## config.mk

```make
export PLATFORM = asap7
export DESIGN_NAME = ram_port_arbiter
export DESIGN_NICKNAME = d
export VERILOG_FILES = /design/src/rtl/ram_port_arbiter.sv
export SDC_FILE = /design/constraint.sdc
export NUM_CORES = 1
export LEC_CHECK = 0
export BUFFER_PORTS_ARGS = -buffer_cell BUFx2_ASAP7_75t_R
export CAP_MARGIN = 15
export CORE_MARGIN = 1
export CORE_UTILIZATION = 40
export CORNER = BC
export CTS_BUF_LIST = BUFx2_ASAP7_75t_R BUFx4_ASAP7_75t_R BUFx8_ASAP7_75t_R
export CTS_CLUSTER_DIAMETER = 20
export DETAILED_ROUTE_END_ITERATION = 6
export PLACE_DENSITY_LB_ADDON = 0.08
export SLEW_MARGIN = 10
export SYNTH_ARGS = -nofsm -noshare
export SYNTH_HDL_FRONTEND = slang
export SYNTH_SLANG_ARGS = --single-unit
```

## constraint.sdc

```tcl
# times in ps, capacitances in fF
create_clock -name i_clk -period 210 [get_ports i_clk]
set_clock_uncertainty 10 [all_clocks]
set_input_delay 42 -clock i_clk [delete_from_list [all_inputs] [get_ports i_clk]]
set_output_delay 42 -clock i_clk [all_outputs]
set_load 10 [all_outputs]
```

## src/rtl/ram_port_arbiter.sv

```systemverilog
// Round-robin arbiter/sequencer giving two requesters access to the 256 x 16 processor RAM.
// Each accepted request occupies one ACCESS cycle and returns a registered, tagged response.
module ram_port_arbiter #(
  parameter int unsigned DATA_WIDTH = 16,
  parameter int unsigned ADDR_WIDTH = 8
) (
  input  logic                  i_clk,
  input  logic                  i_reset,
  input  logic                  i_req0_valid,
  input  logic                  i_req0_write,
  input  logic [ADDR_WIDTH-1:0] i_req0_addr,
  input  logic [DATA_WIDTH-1:0] i_req0_wdata,
  output logic                  o_req0_ready,
  input  logic                  i_req1_valid,
  input  logic                  i_req1_write,
  input  logic [ADDR_WIDTH-1:0] i_req1_addr,
  input  logic [DATA_WIDTH-1:0] i_req1_wdata,
  output logic                  o_req1_ready,
  output logic                  o_rsp_valid,
  output logic                  o_rsp_id,
  output logic                  o_rsp_write,
  output logic [DATA_WIDTH-1:0] o_rsp_data,
  output logic [DATA_WIDTH-1:0] o_ram_opcode,
  output logic [DATA_WIDTH-1:0] o_ram_operand,
  output logic [DATA_WIDTH-1:0] o_ram_write_data,
  output logic                  o_ram_read_enable,
  output logic                  o_ram_write_enable,
  input  logic [DATA_WIDTH-1:0] i_ram_read_data
);

  localparam logic [DATA_WIDTH-1:0] OP_WRITE = DATA_WIDTH'(16'h9100);
  localparam logic [DATA_WIDTH-1:0] OP_READ  = DATA_WIDTH'(16'h9200);

  typedef enum logic {
    S_IDLE   = 1'b0,
    S_ACCESS = 1'b1
  } state_t;

  state_t                r_state;
  logic                  r_last_grant;
  logic                  r_cmd_id;
  logic                  r_cmd_write;
  logic [DATA_WIDTH-1:0] r_ram_opcode;
  logic [DATA_WIDTH-1:0] r_ram_operand;
  logic [DATA_WIDTH-1:0] r_ram_write_data;
  logic                  r_ram_read_enable;
  logic                  r_ram_write_enable;
  logic                  r_rsp_valid;
  logic                  r_rsp_id;
  logic                  r_rsp_write;
  logic [DATA_WIDTH-1:0] r_rsp_data;

  logic                  w_grant;
  logic                  w_accept;
  logic                  w_write;
  logic [ADDR_WIDTH-1:0] w_addr;
  logic [DATA_WIDTH-1:0] w_wdata;

  // Round-robin pick: on a tie the port that did not win last time goes next.
  always_comb begin
    w_grant  = i_req1_valid;
    if (i_req0_valid && i_req1_valid) begin
      w_grant = ~r_last_grant;
    end
    w_accept = (r_state == S_IDLE) && !i_reset && (i_req0_valid || i_req1_valid);
    w_write  = w_grant ? i_req1_write : i_req0_write;
    w_addr   = w_grant ? i_req1_addr  : i_req0_addr;
    w_wdata  = w_grant ? i_req1_wdata : i_req0_wdata;
  end

  assign o_req0_ready = w_accept && !w_grant;
  assign o_req1_ready = w_accept &&  w_grant;

  // RAM pins are loaded at accept and cleared when ACCESS ends, so reset drops them at once.
  always_ff @(posedge i_clk or posedge i_reset) begin
    if (i_reset) begin
      r_state            <= S_IDLE;
      r_last_grant       <= 1'b1;
      r_cmd_id           <= 1'b0;
      r_cmd_write        <= 1'b0;
      r_ram_opcode       <= '0;
      r_ram_operand      <= '0;
      r_ram_write_data   <= '0;
      r_ram_read_enable  <= 1'b0;
      r_ram_write_enable <= 1'b0;
      r_rsp_valid        <= 1'b0;
      r_rsp_id           <= 1'b0;
      r_rsp_write        <= 1'b0;
      r_rsp_data         <= '0;
    end else begin
      case (r_state)
        S_IDLE: begin
          r_rsp_valid <= 1'b0;
          if (w_accept) begin
            r_state            <= S_ACCESS;
            r_last_grant       <= w_grant;
            r_cmd_id           <= w_grant;
            r_cmd_write        <= w_write;
            r_ram_opcode       <= w_write ? OP_WRITE : OP_READ;
            r_ram_operand      <= DATA_WIDTH'(w_addr);
            r_ram_write_data   <= w_write ? w_wdata : '0;
            r_ram_read_enable  <= !w_write;
            r_ram_write_enable <= w_write;
          end
        end
        S_ACCESS: begin
          r_state            <= S_IDLE;
          r_rsp_valid        <= 1'b1;
          r_rsp_id           <= r_cmd_id;
          r_rsp_write        <= r_cmd_write;
          r_rsp_data         <= r_cmd_write ? '0 : i_ram_read_data;
          r_ram_opcode       <= '0;
          r_ram_operand      <= '0;
          r_ram_write_data   <= '0;
          r_ram_read_enable  <= 1'b0;
          r_ram_write_enable <= 1'b0;
        end
        default: r_state <= S_IDLE;
      endcase
    end
  end

  assign o_ram_opcode       = r_ram_opcode;
  assign o_ram_operand      = r_ram_operand;
  assign o_ram_write_data   = r_ram_write_data;
  assign o_ram_read_enable  = r_ram_read_enable;
  assign o_ram_write_enable = r_ram_write_enable;
  assign o_rsp_valid        = r_rsp_valid;
  assign o_rsp_id           = r_rsp_id;
  assign o_rsp_write        = r_rsp_write;
  assign o_rsp_data         = r_rsp_data;

endmodule

```

==> impl_metrics.ini, run 1 <==
[timing]
finalHoldViolCount = 0
rsz0062_at_grt = true
fin_ws_ps = -7.25
fmax_mhz = 4600
finalCritPeriodShare = 1.03
max_slew_margin = 0.645
setup_viol = 1
whs_ps = 3.60
slew_violations = 0
period_needed_ps = 217
worst_pin_slew_ps = 114
finalSetupTns_ps = -7.25

[yosys]
synth-xor-area-share = 0
yosys.area.top_type = DFFASRHQNx1
synth_comb_area_leader = compound AO/OA/AOI/OAI gates
synth_seq_area_share = 0.528
synth_top_area_frac = 0.528
synth_fa_ha_area_frac = 0
synthTopCellsByArea = DFFASRHQNx1 53%, AO22x1 9.1%, BUFx2 6.9%
ys_ff_latch = 50
synth_area_per_cell_um2 = 0.151
synth_simple_gate_area_frac = 0.0199
postSynthCellCount = 238
synth_cell_types = 24
netlist_area_um2 = 35.9
synth_compound_area_frac = 0.288
ys_warn_count = 1

[run]
max_cap_viol_count = 0

[worst_setup_path]
critical_path_class = register to output pin
crit_path_start_kind = register
path_max_fanout = 2
worst_r2r_endpoint = o_ram_write_data[5]
r2r_cells = 7
r2r_slack_ps = 8
cp-end-kind = output pin
worstPathRequired_ps = 158
worstReg2RegStart = r_last_grant
startpoint = r_last_grant
arrival_ps = 165

[min_path]
holdPathStages = 2
hp-class = input port to register
min_to = o_ram_operand[2]
min_from = i_req0_addr[2]

[routing]
drc = 0
wl_m3_um = 365
wl_m2_um = 284
top_layer = M5
m4_length_um = 86
drt_iter0_drc = 54
routed-via-count = 2846
avgViaCountPerCell = 5.74
drt_first_pass_iters = 3
wire_per_inst_um = 1.63
ant_nets = 0
wl_um = 806

[power_and_ir_drop]
total_switching_power_uw = 468
power_frac_seq = 0.353
ir_worst_vdd_mv = 5.27
comb_power_share = 0.496
p_per_area_nw_per_um2 = 20000
p_sw_frac = 0.469
power.total_uw = 999
leakagePower_nw = 20.9
p_int_uw = 530
clkPwrFrac = 0.151

[grt]
grt_max_degree = 51
grt_use_total = 0.0754
grt_overflow = 0
grt_pass1_wl_mm = 1.30
grt_pass1_vias = 2786

[clocking]
clock_latency_ps = 41
cts_root_buf = BUFx2
clock_sinks = 50
clockBufferDepth = 2
clkTransAtPathRegs_ps = 33
htreeDepth = 2
cts_tree = built
cts_made_buffers = 5

[placement]
dp_cells = 462
place_ws_ps = 18.1
dpl_cell_area_um2 = 47.0
port_buffers = 120
dp_hpwl_um = 614
place_congestion = 0.542

[outcome]
status = finished, violations left
violations = negative setup slack

[floorplanning]
core.rowCount = 34
io_pins = 141
core_um2 = 86.3
die_h_um = 11.5
dieArea_um2 = 132
die_x_um = 11.5
start_util = 0.416

[final_layout]
final_cells = 496
stdcell_area_um2 = 49.9
drive_above_1_share = 0.474
n_antenna_cell = 0
final_util = 0.579
area_growth_pct = 39.1
finalNetCount = 497
-- cell usage in the layout, fill, tap and decap left out, types with 5 or more instances in the layout --
master / count
DFFASRHQNx1: 50
BUFx3: 7
TIELOx1: 20
AO22x2: 7
AO222x2: 8
INVx1: 52
BUFx6f: 5
AO21x1: 19
TIEHIx1: 50
BUFx2: 146
AO22x1: 25
OA211x2: 17
-- final cells by class --
| class | instances | area, um^2 |
|---|---|---|
| Clock buffer | 5 | 0.365 |
| Inverter | 53 | 2.38 |
| Sequential cell | 50 | 19.0 |
| Tie cell | 70 | 3.06 |
| Fill cell | 494 | 36.3 |
| Multi-Input combinational cell | 93 | 11.1 |
| Tap cell | 68 | 1.98 |
| Timing Repair Buffer | 154 | 11.9 |
| Clock inverter | 3 | 0.190 |
-- cells by family after synthesis --
kind of cell           count (synthesis)
buffers and inverters                 93
AOI/OAI and AO/OA                     85
other                                  2
DFF                                   50
and+or+nand+nor                        8
-- metal layers --
layer	track usage	up-vias
M1	-	1088
M2	0.156	1477
M3	0.139	202
M4	0.0373	79
M5	0.0429	0
M6	0	0
M7	0	-
-- state kept, by name, indices dropped and copies added (netlist names), 3 cells and up --
signal,cells
o_ram_write_data,16
o_rsp_data,16
o_ram_operand,8
o_ram_opcode,3
-- power by group through the flow --
stage / Combinational (mW) / Sequential, mW / Clock, mW
2_1_floorplan: 0.393 / 0.358 / 0
3_3_place_gp: 0.478 / 0.361 / 0
3_5_place_dp: 0.479 / 0.361 / 0
4_1_cts: 0.496 / 0.352 / 0.156
5_1_grt: 0.514 / 0.355 / 0.163
6_report: 0.496 / 0.352 / 0.151
-- synth_stat cells (all sizes together) --
cell type	count
AND2	3
AND4	1
AO21	21
AO22	32
AO222	8
AO32	1
AOI21	2
BUF	40
DFFASRHQN	50
INV	53
NAND2	2
NOR2	2
OA21	3
OA211	17
OAI21	1
TIEHI	1
TIELO	1
-- critical path: stages (launching register included) --
cell and delay (ps):
DFFASRHQNx1 51, BUFx3 18, NAND2x1 7, AND4x1 28, BUFx6f 18
-- worst max-delay path by stage --
stage          slack (ps)                    to  depth (start not counted)
2_1_floorplan           2   o_ram_write_data[0]                          7
3_3_place_gp           20  o_ram_write_data[12]                          6
3_5_place_dp           18   o_ram_write_data[7]                          6
4_1_cts                -7          o_req0_ready                          4
5_1_grt               -14          o_req0_ready                          4
6_report               -7          o_req0_ready                          4
-- timing repair --
action | in CTS | in global routing
pin swaps | 2 | 0
setup endpoints to repair | 2 | 10
resized for setup | 8 | 3
setup buffers | 3 | 0
hold buffers | 16 | 7
hold endpoints to repair | 16 | 7
(Power assumes the default switching activity.)
==> run 2: changes to the inputs <==
CORE_ASPECT_RATIO = 0.75   (was unset)
==> impl_metrics.ini, run 2 (synthesized netlist as in run 1, its figures left out) <==
[floorplanning]
core.rowCount = 30
io_pins = 141
die_h_um = 10.2
die_x_um = 12.9
dieArea_um2 = 132
core_um2 = 88.4
start_util = 0.406

[routing]
ant_nets = 0
wl_m3_um = 368
drt_first_pass_iters = 3
routed-via-count = 2893
drc = 0
m4_length_um = 111
avgViaCountPerCell = 5.99
wl_m2_um = 334
wl_um = 878
wire_per_inst_um = 1.82
drt_iter0_drc = 66

[final_layout]
finalNetCount = 493
fillerInstances = 503
drive_above_1_share = 0.470
layout_commonest_cell = BUFx2
final_cells = 483
final_cell_mix = 134 x BUFx2, 52 x INVx1, 50 x DFFASRHQNx1, 50 x TIEHIx1, 25 x AO22x1
area_growth_pct = 38.2
n_antenna_cell = 0

[clocking]
cts_tree = built
cts_made_buffers = 5
htreeDepth = 2
clockBufferDepth = 2
cts_root_buf = BUFx4
clock_sinks = 50
clock_latency_ps = 43
clkTransAtPathRegs_ps = 21

[run]
max_cap_viol_count = 0

[power_and_ir_drop]
p_per_area_nw_per_um2 = 21000
power.total_mw = 1.04
clkPwrFrac = 0.185
total_switching_power_uw = 470
p_int_uw = 572
p_sw_frac = 0.451
power_frac_seq = 0.338
leakagePower_nw = 21.0
ir_worst_vdd_mv = 7.07
comb_power_share = 0.476

[placement]
dp_hpwl_um = 670
dp_cells = 457
port_buffers = 120
place_congestion = 0.535

[outcome]
violations = negative setup slack
status = finished, violations left

[min_path]
hp-class = input port to register

[worst_setup_path]
worstPathRequired_ps = 158
path_max_fanout = 2
cp-end-kind = output pin
arrival_ps = 160
critical_path_class = register to output pin
crit_path_start_kind = register

[timing]
worst_pin_slew_ps = 72.9
fmax_mhz = 4730
max_slew_margin = 0.772
fin_ws_ps = -1.59
whs_ps = 3.36
slew_violations = 0
period_needed_ps = 212
finalCritPeriodShare = 1.01
finalHoldViolCount = 0
rsz0062_at_grt = true
setup_viol = 1

[grt]
grt_overflow = 0
grt_use_total = 0.0813
grt_pass1_vias = 2878
grt_pass1_wl_mm = 1.36
grt_max_degree = 31
[run 2: changes by cell type in the layout (fill, tap and decap cells not counted), sizes merged]
cell / delta
BUF: -3
INV: -2
[run 2: final timing paths]
check | slack [ps] | cells past startpoint | startpoint | end
worst max-delay path | -2 | 4 | r_last_grant | o_req1_ready
worst max register to register | 12 | 6 | r_last_grant | o_ram_write_data[7]
worst min register to register | 30 | 1 | o_rsp_write | o_rsp_write
max in group asynchronous | 134 | 3 | i_reset | r_last_grant
min in group asynchronous | 11 | 3 | i_reset | o_ram_operand[5]
worst min-delay path | 3 | 2 | i_req1_addr[4] | o_ram_operand[4]
[run 2: final cells by class]
| cell class | count | area [um^2] | share of cell area |
|---|---|---|---|
| Sequential cell | 50 | 19.0 | 0.382 |
| Timing Repair Buffer | 150 | 11.6 | 0.233 |
| Tie cell | 70 | 3.06 | 0.0617 |
| Clock inverter | 1 | 0.0729 | 0.00147 |
| Tap cell | 60 | 1.75 | 0.0353 |
| Clock buffer | 6 | 0.685 | 0.0138 |
| Multi-Input combinational cell | 93 | 11.1 | 0.224 |
| Inverter | 53 | 2.38 | 0.0479 |
[run 2: power groups by stage]
stage | clock network, mW | registers [mW] | logic, mW
floorplan | 0 | 0.358 | 0.393
global placement | 0 | 0.361 | 0.480
detailed placement | 0 | 0.361 | 0.481
CTS | 0.195 | 0.353 | 0.497
global route | 0.204 | 0.355 | 0.514
finish | 0.193 | 0.353 | 0.496
[run 2: metrics by stage]
stage / area [um^2] / setup slack, ps / setup TNS [ps] / util
6_report: 49.6 / -1.59 / -1.59 / 0.561
5_1_grt: 49.6 / -4.62 / -4.99 / 0.561
4_1_cts: 49.4 / -0.518 / -0.518 / 0.560
3_5_place_dp: 47.0 / 9.02 / 0 / 0.532
3_3_place_gp: 47.0 / 11.0 / 0 / 0.532
2_1_floorplan: 38.9 / 2.27 / 0 / -
[run 2: repair_timing]
item / in CTS / in global routing
cloned: 0 / 0
hold buffers: 14 / 2
endpoints found under the hold margin: 14 / 2
pin swaps: 1 / 1
setup buffers: 3 / 0
gates resized for setup: 11 / 0
setup endpoints to repair: 2 / 2
[run 2: critical path, stage by stage, from the launching register on]
cell and delay (ps):
DFFASRHQNx1 50, BUFx6f 17, OA21x2 18, AND2x4 15, BUFx12f 14
[run 2: layer usage]
layer | share of wire | GRT usage | vias up
M6 | 0 | 0 | 0
M5 | 0.072 | 0.0314 | 0
M1 | - | - | 1079
M2 | 0.38 | 0.190 | 1511
M3 | 0.42 | 0.142 | 221
M4 | 0.13 | 0.0392 | 82
M7 | 0 | 0 | -
==> run 3: changes to the inputs <==
clock period = 200 ps   (was 210 ps; I/O delays follow)
==> impl_metrics.ini, run 3 (synthesized netlist as in run 1, its figures left out) <==
[timing]
rsz0062_at_grt = true
finalCritPeriodShare = 1.04
setup_viol = 2
period_needed_ps = 209
fin_ws_ps = -8.89
finalSetupTns_ps = -17.1
slew_violations = 0
max_slew_margin = 0.596
finalHoldViolCount = 0
worst_pin_slew_ps = 129
fmax_mhz = 4790
whs_ps = 2.05

[worst_setup_path]
worst_r2r_endpoint = o_ram_write_data[1]
r2r_cells = 5
path_buf_inv = 2
cp-end-kind = output pin
path_cells = BUFx6f > OA21x2 > AND2x4 > BUFx6f
worstReg2RegStart = r_last_grant
cpMostUsedCell = BUFx6f
arrival_ps = 159
r2r_slack_ps = 16
path_max_fanout = 2
crit_path_start_kind = register
worstPathRequired_ps = 150
cpPeakStageDelay_ps = 50
critical_path_class = register to output pin
cpLargestDelayFamily = flip-flops
critPathSlowestCell = DFFASRHQNx1

[placement]
place_congestion = 0.540
place_ws_ps = 10.1
port_buffers = 120
dp_hpwl_um = 640

[clocking]
clock_sinks = 50
cts_made_buffers = 5
clockBufferDepth = 2
cts_tree = built
htreeDepth = 2
clock_latency_ps = 42
cts_root_buf = BUFx4
clkTransAtPathRegs_ps = 20

[grt]
grt_pass1_vias = 2926
grt_use_total = 0.0806
grt_overflow = 0
grt_max_degree = 51
grt_pass1_wl_mm = 1.35

[routing]
wl_um = 859
avgViaCountPerCell = 6.08
drt_first_pass_iters = 4
wl_m3_um = 364
ant_nets = 0
m4_length_um = 104
routed-via-count = 2918
drc = 0
wire_per_inst_um = 1.79
drt_iter0_drc = 36
wl_m2_um = 322

[outcome]
violations = negative setup slack
status = finished, violations left

[final_layout]
multi_input_area_um2 = 11.1
finalNetCount = 489
layout_commonest_cell = BUFx2
area_growth_pct = 37.7
regArea_um2 = 19.0
fillerInstances = 505
drive_above_1_share = 0.467
n_antenna_cell = 0
final_cell_mix = 135 x BUFx2, 52 x INVx1, 50 x DFFASRHQNx1, 50 x TIEHIx1, 25 x AO22x1
final_util = 0.559

[run]
max_cap_viol_count = 0

[power_and_ir_drop]
power.total_mw = 1.09
ir_worst_vdd_mv = 7.34
p_per_area_nw_per_um2 = 22100
leakagePower_nw = 20.6

[floorplanning]
die_x_um = 12.9
core.rowCount = 30
start_util = 0.406
die_h_um = 10.2
dieArea_um2 = 132
io_pins = 141
core_um2 = 88.4

[min_path]
min_to = o_ram_operand[4]
hp-class = input port to register
min_from = i_req1_addr[4]
holdPathStages = 2
run 3: changes by cell type in the layout (fill, tap and decap cells not counted), sizes merged:
cell / change
BUF: -3
CKINVDC: +1
INV: -1
run 3: final cells by class:
class	count	share of cell area
tap	60	0.0354
sequential	50	0.384
timing repair buffer	146	0.225
clock buffer	7	0.0153
inverter	53	0.0525
clock inverter	1	0.00118
multi-input combinational	93	0.225
tie	70	0.0620
run 3: how the worst max path moves through the flow:
stage	slack, ps	endpoint	depth (start not counted)	from
2_1_floorplan	4	o_ram_write_data[0]	7	i_reset
3_3_place_gp	13	o_ram_write_data[7]	6	i_reset
3_5_place_dp	10	o_ram_write_data[1]	6	i_reset
4_1_cts	-9	o_req1_ready	4	r_last_grant
5_1_grt	-13	o_req0_ready	3	r_last_grant
6_report	-9	o_req1_ready	4	r_last_grant
run 3: where the power goes:
group | leakage (nW) | internal (mW) | total (mW) | switching (mW)
sequential | 5.46 | 0.351 | 0.370 | 0.0199
clock | 0.609 | 0.0908 | 0.207 | 0.116
combinational | 14.5 | 0.161 | 0.517 | 0.355
run 3: through the flow:
step           instance area (um^2)  std cells
3_3_place_gp                   47.0        454
4_1_cts                        49.3        479
2_1_floorplan                  39.1        306
5_1_grt                        49.4        480
6_report                       49.4        480
3_5_place_dp                   47.0        454
run 3: routing by layer:
metal | GRT usage | part of all wire
M2 | 0.180 | 0.37
M3 | 0.146 | 0.42
M4 | 0.0389 | 0.12
M5 | 0.0353 | 0.078
M6 | 0 | 0
M7 | 0 | 0
run 3: repair_timing:
item / CTS / global route
pin swaps: 2 / 1
endpoints found under the setup margin: 2 / 18
setup buffers: 1 / 1
hold buffers: 16 / 0
gates resized for setup: 8 / 0
hold endpoints to repair: 16 / 0
